## src/rtl/dmem_req_sequencer.sv

```systemverilog
// -----------------------------------------------------------------------------
// dmem_req_sequencer
//
// Puts MEM-stage data-memory accesses onto an SRAM-like bus with a split
// handshake: req/addr_ok for the address phase and data_ok for the data phase.
// While a transaction is outstanding the pipeline is stalled. Load data is
// held until the stage advances. If an exception flush arrives mid-transaction,
// the bus handshake still runs to completion and the returned data is dropped.
//
// Ports
//   clk, resetn         clock, asynchronous active-low reset
//   mem_en/wsel/size/   MEM-stage request (wsel==0 means load); these inputs
//   addr/wdata          stay stable while stall=1
//   flush, stage_adv    kill of the instruction in MEM / MEM stage advancing
//   stall               pipeline stall request
//   rdata, rdata_vld    raw load word, held for the current instruction
//   data_*              SRAM-like bus (req, wr, size, addr, wdata, wstrb,
//                       addr_ok, data_ok, rdata)
//
// Optional build macro DMEM_PERF_CNT_EN adds these outputs:
//   perf_stall_cyc, perf_load_cnt, perf_store_cnt
//
// State | Meaning
// ------+---------------------------------------------------------------
// IDLE  | no transaction; bus driven straight from mem_* inputs
// REQ   | address phase pending, data_req held until data_addr_ok
// WAIT  | address accepted, waiting for data_data_ok
// DONE  | result held for the instruction until stage_adv or flush
// -----------------------------------------------------------------------------
module dmem_req_sequencer #(
    parameter int ADDR_W = 32,
    parameter int DATA_W = 32,
    parameter int CNT_W  = 32
) (
    input  logic              clk,
    input  logic              resetn,
    input  logic              mem_en,
    input  logic [3:0]        mem_wsel,
    input  logic [1:0]        mem_size,
    input  logic [ADDR_W-1:0] mem_addr,
    input  logic [DATA_W-1:0] mem_wdata,
    input  logic              flush,
    input  logic              stage_adv,
    output logic              stall,
    output logic [DATA_W-1:0] rdata,
    output logic              rdata_vld,
    output logic              data_req,
    output logic              data_wr,
    output logic [1:0]        data_size,
    output logic [ADDR_W-1:0] data_addr,
    output logic [DATA_W-1:0] data_wdata,
    output logic [3:0]        data_wstrb,
    input  logic              data_addr_ok,
    input  logic              data_data_ok,
    input  logic [DATA_W-1:0] data_rdata
`ifdef DMEM_PERF_CNT_EN
    ,
    output logic [CNT_W-1:0]  perf_stall_cyc,
    output logic [CNT_W-1:0]  perf_load_cnt,
    output logic [CNT_W-1:0]  perf_store_cnt
`endif
);

    typedef enum logic [1:0] {
        S_IDLE = 2'd0,
        S_REQ  = 2'd1,
        S_WAIT = 2'd2,
        S_DONE = 2'd3
    } state_t;

    state_t              state_q, state_d;
    logic                killed_q, killed_d;
    logic                lat_wr_q, lat_wr_d;
    logic [1:0]          lat_size_q, lat_size_d;
    logic [ADDR_W-1:0]   lat_addr_q, lat_addr_d;
    logic [DATA_W-1:0]   lat_wdata_q, lat_wdata_d;
    logic [3:0]          lat_wstrb_q, lat_wstrb_d;
    logic [DATA_W-1:0]   rdata_q, rdata_d;
    logic                rdata_vld_q, rdata_vld_d;
    logic                done_ld, done_st;

    // A flush that arrives in the same cycle as data_ok kills the result too.
    logic kill_now;
    assign kill_now = killed_q | flush;

    always_comb begin
        state_d     = state_q;
        killed_d    = killed_q;
        lat_wr_d    = lat_wr_q;
        lat_size_d  = lat_size_q;
        lat_addr_d  = lat_addr_q;
        lat_wdata_d = lat_wdata_q;
        lat_wstrb_d = lat_wstrb_q;
        rdata_d     = rdata_q;
        rdata_vld_d = rdata_vld_q;
        done_ld     = 1'b0;
        done_st     = 1'b0;

        stall      = 1'b0;
        data_req   = 1'b0;
        data_wr    = lat_wr_q;
        data_size  = lat_size_q;
        data_addr  = lat_addr_q;
        data_wdata = lat_wdata_q;
        data_wstrb = lat_wstrb_q;

        case (state_q)
            S_IDLE: begin
                data_wr    = |mem_wsel;
                data_size  = mem_size;
                data_addr  = mem_addr;
                data_wdata = mem_wdata;
                data_wstrb = mem_wsel;
                if (mem_en && !flush) begin
                    data_req    = 1'b1;
                    stall       = 1'b1;
                    lat_wr_d    = |mem_wsel;
                    lat_size_d  = mem_size;
                    lat_addr_d  = mem_addr;
                    lat_wdata_d = mem_wdata;
                    lat_wstrb_d = mem_wsel;
                    state_d     = data_addr_ok ? S_WAIT : S_REQ;
                end
            end
            S_REQ: begin
                // The request is never retracted, even on flush.
                data_req = 1'b1;
                // Once killed, the stall belongs to the next instruction.
                stall    = killed_q ? mem_en : !flush;
                if (flush) killed_d = 1'b1;
                if (data_addr_ok) state_d = S_WAIT;
            end
            S_WAIT: begin
                stall = killed_q ? mem_en : !flush;
                if (flush) killed_d = 1'b1;
                if (data_data_ok) begin
                    if (kill_now) begin
                        killed_d = 1'b0;
                        state_d  = S_IDLE;
                    end else begin
                        if (!lat_wr_q) begin
                            rdata_d     = data_rdata;
                            rdata_vld_d = 1'b1;
                            done_ld     = 1'b1;
                        end else begin
                            done_st     = 1'b1;
                        end
                        state_d = S_DONE;
                    end
                end
            end
            S_DONE: begin
                if (stage_adv || flush) begin
                    rdata_vld_d = 1'b0;
                    state_d     = S_IDLE;
                end
            end
            default: state_d = S_IDLE;
        endcase
    end

    always_ff @(posedge clk or negedge resetn) begin
        if (!resetn) begin
            state_q     <= S_IDLE;
            killed_q    <= 1'b0;
            lat_wr_q    <= 1'b0;
            lat_size_q  <= '0;
            lat_addr_q  <= '0;
            lat_wdata_q <= '0;
            lat_wstrb_q <= '0;
            rdata_q     <= '0;
            rdata_vld_q <= 1'b0;
        end else begin
            state_q     <= state_d;
            killed_q    <= killed_d;
            lat_wr_q    <= lat_wr_d;
            lat_size_q  <= lat_size_d;
            lat_addr_q  <= lat_addr_d;
            lat_wdata_q <= lat_wdata_d;
            lat_wstrb_q <= lat_wstrb_d;
            rdata_q     <= rdata_d;
            rdata_vld_q <= rdata_vld_d;
        end
    end

    assign rdata     = rdata_q;
    assign rdata_vld = rdata_vld_q;

`ifdef DMEM_PERF_CNT_EN
    logic [CNT_W-1:0] stall_cyc_q, stall_cyc_d;
    logic [CNT_W-1:0] load_cnt_q, load_cnt_d;
    logic [CNT_W-1:0] store_cnt_q, store_cnt_d;

    always_comb begin
        stall_cyc_d = stall_cyc_q + (stall ? CNT_W'(1) : CNT_W'(0));
        load_cnt_d  = load_cnt_q + (done_ld ? CNT_W'(1) : CNT_W'(0));
        store_cnt_d = store_cnt_q + (done_st ? CNT_W'(1) : CNT_W'(0));
    end

    always_ff @(posedge clk or negedge resetn) begin
        if (!resetn) begin
            stall_cyc_q <= '0;
            load_cnt_q  <= '0;
            store_cnt_q <= '0;
        end else begin
            stall_cyc_q <= stall_cyc_d;
            load_cnt_q  <= load_cnt_d;
            store_cnt_q <= store_cnt_d;
        end
    end

    assign perf_stall_cyc = stall_cyc_q;
    assign perf_load_cnt  = load_cnt_q;
    assign perf_store_cnt = store_cnt_q;
`else
    // Completion strobes only feed the counters; tie them off in this build.
    logic unused_done;
    assign unused_done = done_ld | done_st;
`endif

endmodule

```

## config.mk

```make
export PLATFORM = ihp-sg13g2
export DESIGN_NAME = dmem_req_sequencer
export DESIGN_NICKNAME = d
export VERILOG_FILES = /design/src/rtl/dmem_req_sequencer.sv
export SDC_FILE = /design/constraint.sdc
export NUM_CORES = 1
export LEC_CHECK = 0
export BUFFER_PORTS_ARGS = -buffer_cell sg13g2_buf_2
export CORE_ASPECT_RATIO = 0.6
export CORE_MARGIN = 20
export CORE_UTILIZATION = 35
export DETAILED_ROUTE_END_ITERATION = 12
export HOLD_SLACK_MARGIN = 0.15
export SKIP_CTS_REPAIR_TIMING = 1
export SLEW_MARGIN = 10
export SYNTH_ARGS = -nofsm -noshare
export SYNTH_HDL_FRONTEND = slang
export SYNTH_SLANG_ARGS = --single-unit
```

## constraint.sdc

```tcl
create_clock -name clk -period 0.9 [get_ports clk]
set_input_delay 0.045 -clock clk [delete_from_list [all_inputs] [get_ports clk]]
set_output_delay 0.045 -clock clk [all_outputs]
set_load 0.01 [all_outputs]
```

; After elaboration in Yosys (flattened, before gate mapping)
; Cells that the tools add are included.
[word_totals]
reg_bits = 107
out_inout_bits = 106
word_cells = 58
[classes]
n_eq_ne = 9
mux = 25
bitwise = 3
n_reduce_logical = 12
[ops]
columns = operator, count
row1 = $mux W32, 2
row2 = $mux W2, 7
row3 = $ne A2 B2 Y1 const B, 6
row4 = $mux W1, 10
row5 = $pmux W1 S2, 4
row6 = $pmux W2 S4, 1
row7 = $reduce_and A4 Y1, 2
row8 = $reduce_and A5 Y1, 1
row9 = $eq A2 B2 Y1 const B, 2
row10 = $mux W4, 1
row11 = $reduce_bool A2 Y1, 2
row12 = $reduce_or A4 Y1, 1
row13 = $eq A2 B1 Y1 const B, 1
row14 = $logic_not A2 Y1, 1
row15 = $not A1 Y1, 2
row16 = $reduce_and A2 Y1, 1
row17 = $reduce_or A2 Y1, 1
row18 = $logic_and A1 B1 Y1, 1
row19 = $logic_not A1 Y1, 1
row20 = $logic_or A1 B1 Y1, 1
row21 = $or A1 B1 Y1, 1

; Longest topological paths before layout
; Gate-level depths: netlist (run 1).
[depth]
word_depth = 4
mapped_depth = 6
depth_no_buf = 4

; Worst setup path after synthesis (run 1)
; No wires, ideal clock.
[synth_path]
path_type = flip-flop to flip-flop
start = register state_q[1]
end = register rdata_q[10], in the netlist rdata[10]
setup_ns = 0.118
arrival_time_ns = 0.753
slack_ns = 0.029
stages_incl_launch_ff = 7
path_buffers = 2
synth_period_minus_slack_ns = 0.871
cell_sequence = dfrbpq_1 > nand2b_2 > nor3_2 > nand3b_1 > buf_4 > buf_16 > mux2_1
[synth_between]
elab_chain_cells = 2
[synth_rtl]
columns = item, line
row1 = from (decl), 71  ; state_t state_q, state_d;
row2 = from (signal assigned), 174  ; state_q <= state_d;
row3 = $eq A2 B2 Y1, 107  ; case (state_q)
row4 = $reduce_and A4 Y1 (no line), -
row5 = to (signal assigned), 181  ; rdata_q <= rdata_d;
row6 = to (decl), 78  ; logic [DATA_W-1:0] rdata_q, rdata_d;
; No other way between the ends.
; A chain may end at the register's enable or synchronous reset.

; Final worst setup path (run 1)
[layout_path]
start = register state_q[0]
end = output data_wdata[15]
[layout_between]
elab_chain_cells = 2
[layout_rtl]
columns = item, line
row1 = $logic_not A2 Y1, 107
row2 = $mux W32, 107
row3 = to (decl), 51  ; output logic [DATA_W-1:0] data_wdata,
; No other way between the ends.

==> results.md, run 1 <==
- Post-Route Setup TNS: -27690 ps
- Final setup viols: 177
- Vias per std cell: 5.454
- Post-DP HPWL: 17300 um
- 1st-pass router iterations: 4
- Leading area contributor after synthesis: dfrbpq_1
- DP Cell Count: 602
- Most frequent cells in the layout: buf_2, mux2_1, dlygate4sd3_1
- Top cell type's share of synthesized area: 57.98%
- Via count: 4118
- Netlist cell types: 20
- # rows: 32
- Later-pin clock latency in the skew report: 300 ps
- Layout area overhead: 69.62%
- CP max FO: 7
- H-tree level count: 4
- Least-Margin Pin Slew: 320.1 ps
- Synth warn: 1
- Total CTS buffers: 17
- Final period utilization: 131.2%
- CP arrival: 1140 ps
- First-pass GRT wire length: 30330 um
- Register area share after synthesis: 57.98%
- Slew Limit Fails: 0
- RR Startpoint: state_q[1]
- Most common cell after layout, fill and taps aside: buf_2
- Kind of critical path: register to output port
- IO Port Bufs: 214
- Yosys reg bits: 107
- Vias in the first global route: 4205
- Hold_ws: 172.3 ps
- WL/cell: 31.50 um
- Synth Net Count: 449
- Outcome: complete, but fails checks
- Tightest Hold Check Type: input port to register
- Pins over their fanout limit: 1
- Synth Instances: 340
- Fin crit period: 1181 ps
- P_leak: 788.7 nW
- Clock-pin transition on the worst setup and hold timing paths: 30 ps
- Total gr overflow: 0
- Initial antenna violation count: 0
- Placement Cell Area: 11600 sq um
- Chip height: 164.5 um
- CORE AREA: 25020 sq um
- Routability cong.: 0.5838
- Required @ worst endpoint: 850 ps
- Worst Hold Launch: flush
- Cell Area, Synth: 9041 sq um
- Layout net count: 861
- Reg2Reg Depth: 7
- Max-cap violations: 0
- DRT iter0 DRCs: 160
- Clk root buf: buf_8
- Failing checks: fanout limit, setup timing
- Design area: 15340 sq um
- Max-slew headroom: 87.24%
- Ant diodes: 0
- Unrepaired setup endpoints after global routing: yes
- CTS sink cnt: 107
- Final clock skew: 6.245 ps
- Layout cell share with drive strength beyond 1: 39.87%
- R2R Setup Slk: -180 ps
- Ranking of synthesized cells by area: dfrbpq_1, mux2_1, buf_16, buf_2, nor2_1
- Initial Utilization: 36.13%
- WL final: 23780 um
- PD cells: 1606 nW/um^2
- Detail Route Antenna Nets: 0
- Maximum clock insertion buffer count: 2
- Final std cells w/o fill: 755
- Worst Hold Path EP: state_q[0]
- Max IR drop VDD: 11.56 mV
- CTS tree: done
- Tap Count: 0
- DRC Markers: 0
- Worst hold path cell count: 6
- Peak Freq: 846.8 MHz
- Reg2Reg Capture Point: rdata[21]
- Die area: 40710 sq um
- Die width: 247.5 um
- Syn Area/Cell: 26.59 sq um
- Final Total Pwr: 24.62 mW
- Fin. Hold Viols: 0
- I/O pins: 215
- Largest net degree at the start of global routing: 17
- GR Util All Layers: 6.688%
- CP Launch Type: register
- Final WS setup: -280.9 ps
- Setup crit end kind: output port
==> critical path: stages, from the launching register on <==
cell and delay (ps):
dfrbpq_2 190, nor2_2 80, buf_8 120, buf_16 90, buf_8 70, mux2_1 170
buf_2 100
==> cells in the mapped netlist (all sizes together) <==
library cell	n
mux2	173
dfrbpq	107
buf	22
nor2	10
o21ai	7
a21oi	6
a22oi	3
inv	2
nand2	2
nor2b	2
nand2b	1
nand3b	1
nor3	1
nor4	1
or2	1
or3	1
==> cell type report <==
class / count / area (sq um)
Clock buffer: 17 / 749.3
Fill cell: 1158 / 9689
Sequential cell: 107 / 5245
Clock inverter: 5 / 27.22
Multi-Input combinational cell: 209 / 3507
Timing Repair Buffer: 415 / 5795
Inverter: 2 / 10.89
==> cells by family (layout without fill, tap and decap cells) <==
logic type      Yosys count  after routing  synth area share (%)
compound gates           16             16                 1.664
buf+inv                  24            439                 3.592
flops                   107            107                 57.98
mux                     173            173                 34.72
simple gates             20             20                 2.047
==> flip-flops by register name, indices dropped and copies added (netlist names) <==
| signal | flops |
|---|---|
| lat_addr_q | 32 |
| lat_wdata_q | 32 |
| rdata | 32 |
| lat_wstrb_q | 4 |
| lat_size_q | 2 |
| state_q | 2 |
| killed_q | 1 |
| lat_wr_q | 1 |
| rdata_vld | 1 |
==> metrics by stage <==
stage / utilization (%) / worst slack, ps
3_5_place_dp: 46.36 / -111.4
2_1_floorplan: - / 28.57
5_1_grt: 61.28 / -356.8
6_report: 61.28 / -280.9
3_3_place_gp: 46.30 / -59.21
4_1_cts: 49.46 / -365.4
==> power by group <==
part           switching [mW]  internal (mW)
combinational            3.56           6.59
clock                    1.37           2.68
sequential              0.823           9.60
total                    5.75           18.9
==> routing by layer <==
metal   GRT usage [%]  routed length, um  up-vias
Metal1              -                  -     2140
Metal2          15.10              13160     1945
Metal3          12.00              10460       33
Metal4              0                165        0
Metal5              0                  0        -
==> worst max path at each step <==
stage / start / to / depth (start not counted)
floorplan: state_q[1] / rdata[10] / 6
global placement: state_q[1] / rdata[11] / 6
detailed placement: state_q[1] / rdata[18] / 6
CTS: state_q[1] / data_wdata[21] / 6
global route: state_q[0] / data_addr[31] / 6
finish: state_q[0] / data_wdata[15] / 6
(Power assumes the default switching activity.)
==> run 2: changes to the inputs <==
Settings changed: PLACE_DENSITY set to 0.66, RECOVER_POWER set to 100.
==> results.md, run 2 (same netlist as run 1, synthesis figures left out) <==
- First-pass GRT wire length: 31230 um (was 30330 um)
- CP Launch Type: register (unchanged)
- Fin. Hold Viols: 0 (unchanged)
- Clock-pin transition on the worst setup and hold timing paths: 30 ps (about the same)
- Maximum clock insertion buffer count: 2 (unchanged)
- Chip height: 164.5 um (unchanged)
- Setup crit end kind: output port (unchanged)
- Metal4 Wirelength: 199 um (was 165 um)
- Layout area overhead: 58.90% (was 69.62%)
- Required @ worst endpoint: 850 ps (about the same)
- Metal3 routed wirelength: 10670 um (was 10460 um)
- Reg2Reg Capture Point: rdata[16] (was rdata[21])
- Final WS setup: -278.0 ps (was -280.9 ps)
- Worst hold path cell count: 4 (was 6)
- WL/cell: 31.74 um (was 31.50 um)
- RR Startpoint: state_q[1] (unchanged)
- Total gr overflow: 0 (unchanged)
- Max-slew headroom: 90.63% (was 87.24%)
- Layout net count: 852 (was 861)
- CORE AREA: 25020 sq um (unchanged)
- Initial Utilization: 36.13% (unchanged)
- CTS tree: done (unchanged)
- Final period utilization: 130.9% (was 131.2%)
- Fin crit period: 1178 ps (was 1181 ps)
- Reg2Reg Depth: 7 (unchanged)
- CTS sink cnt: 107 (unchanged)
- Pins over their fanout limit: 1 (unchanged)
- Vias per std cell: 5.535 (was 5.454)
- H-tree level count: 4 (unchanged)
- DRT iter0 DRCs: 174 (was 160)
- Worst Hold Path EP: state_q[0] (unchanged)
- Final std cells w/o fill: 746 (was 755)
- Wire length on Metal2: 12800 um (was 13160 um)
- CP arrival: 1130 ps (was 1140 ps)
- Max IR drop VDD: 12.20 mV (was 11.56 mV)
- Ant diodes: 0 (unchanged)
- Register area: 5245 sq um (unchanged)
- Final clock skew: 11.14 ps (was 6.245 ps)
- Tap Count: 0 (unchanged)
- Most frequent cells in the layout: buf_2, mux2_1, dlygate4sd3_1 (unchanged)
- DP Cell Count: 611 (was 602)
- Multi-input gate area: 3491 sq um (was 3507 sq um)
- I/O pins: 215 (unchanged)
- Most common cell after layout, fill and taps aside: buf_2 (unchanged)
- Max-cap violations: 0 (unchanged)
- CP max FO: 8 (was 7)
- Initial antenna violation count: 0 (unchanged)
- FILL cells: 1242 (was 1158)
- P_leak: 818.4 nW (was 788.7 nW)
- Slew Limit Fails: 0 (unchanged)
- GR Util All Layers: 6.860% (was 6.688%)
- Kind of critical path: register to output port (unchanged)
- Routability cong.: 0.5850 (was 0.5838)
- Final Total Pwr: 22.95 mW (was 24.62 mW)
- Worst Hold Launch: flush (unchanged)
- Peak Freq: 848.9 MHz (was 846.8 MHz)
- PD cells: 1597 nW/um^2 (was 1606 nW/um^2)
- Detail Route Antenna Nets: 0 (unchanged)
- Die width: 247.5 um (unchanged)
- R2R Setup Slk: -160 ps (was -180 ps)
- Layout cell share with drive strength beyond 1: 34.58% (was 39.87%)
- 1st-pass router iterations: 4 (unchanged)
- Unrepaired setup endpoints after global routing: yes (unchanged)
- Vias in the first global route: 4223 (was 4205)
- Largest net degree at the start of global routing: 17 (unchanged)
- Final setup viols: 160 (was 177)
- Via count: 4129 (was 4118)
- Total CTS buffers: 17 (unchanged)
- Tightest Hold Check Type: input port to register (unchanged)
- # rows: 32 (unchanged)
- DRC Markers: 0 (unchanged)
- Die area: 40710 sq um (unchanged)
- Outcome: complete, but fails checks (unchanged)
- Later-pin clock latency in the skew report: 300 ps (about the same)
- IO Port Bufs: 214 (unchanged)
- WL final: 23680 um (was 23780 um)
- Failing checks: fanout limit, setup timing (unchanged)
- Clk root buf: buf_8 (unchanged)
- Least-Margin Pin Slew: 235.0 ps (was 320.1 ps)
- Post-DP HPWL: 17760 um (was 17300 um)
- Max layer used: Metal4 (unchanged)
==> run 2: layer usage <==
metal / GRT usage, % / vias up
Metal5: 0 / -
Metal2: 15.65 / 1963
Metal3: 12.18 / 45
Metal1: - / 2121
Metal4: 0 / 0
==> run 2: report_power, final <==
part           switching (mW)  internal, mW
sequential              0.779          9.60
clock                    1.37          2.68
combinational            3.28          5.24
total                    5.43          17.5
==> run 2: cell type report <==
cell class	count	share of cell area [%]
clock buffers	17	5.216
clock inverters	5	0.1894
inverters	2	0.08841
multi-input cells	209	24.30
flip-flops and latches	107	36.51
repair buffers	406	33.70
==> run 2: worst max path at each step <==
stage               cells after the start  slack (ps)              to        from
floorplan                               6          30       rdata[10]  state_q[1]
global placement                        6         -60       rdata[15]  state_q[1]
detailed placement                      6         -90       rdata[17]  state_q[1]
CTS                                     5        -400  data_wdata[20]  state_q[1]
global route                            6        -370   data_addr[20]  state_q[1]
finish                                  5        -280  data_wdata[25]  state_q[1]
==> run 2: critical path: stages (launching register included) <==
cell and delay [ps]:
dfrbpq_2 190, nor2_2 90, buf_4 140, buf_4 140
mux2_1 180, buf_2 100
==> run 2: stage by stage <==
step / setup slack (ps) / hold WS (ps) / utilization (%) / TNS (ps) / instance area (sq um)
2_1_floorplan: 28.57 / 142.0 / - / 0 / 9041
3_3_place_gp: -58.05 / 238.5 / 46.61 / -1617 / 11660
3_5_place_dp: -87.78 / 238.4 / 46.64 / -4317 / 11670
4_1_cts: -397.2 / -87.89 / 49.75 / -27640 / 12450
5_1_grt: -367.1 / 73.82 / 57.41 / -39280 / 14370
6_report: -278.0 / 76.73 / 57.41 / -23510 / 14370
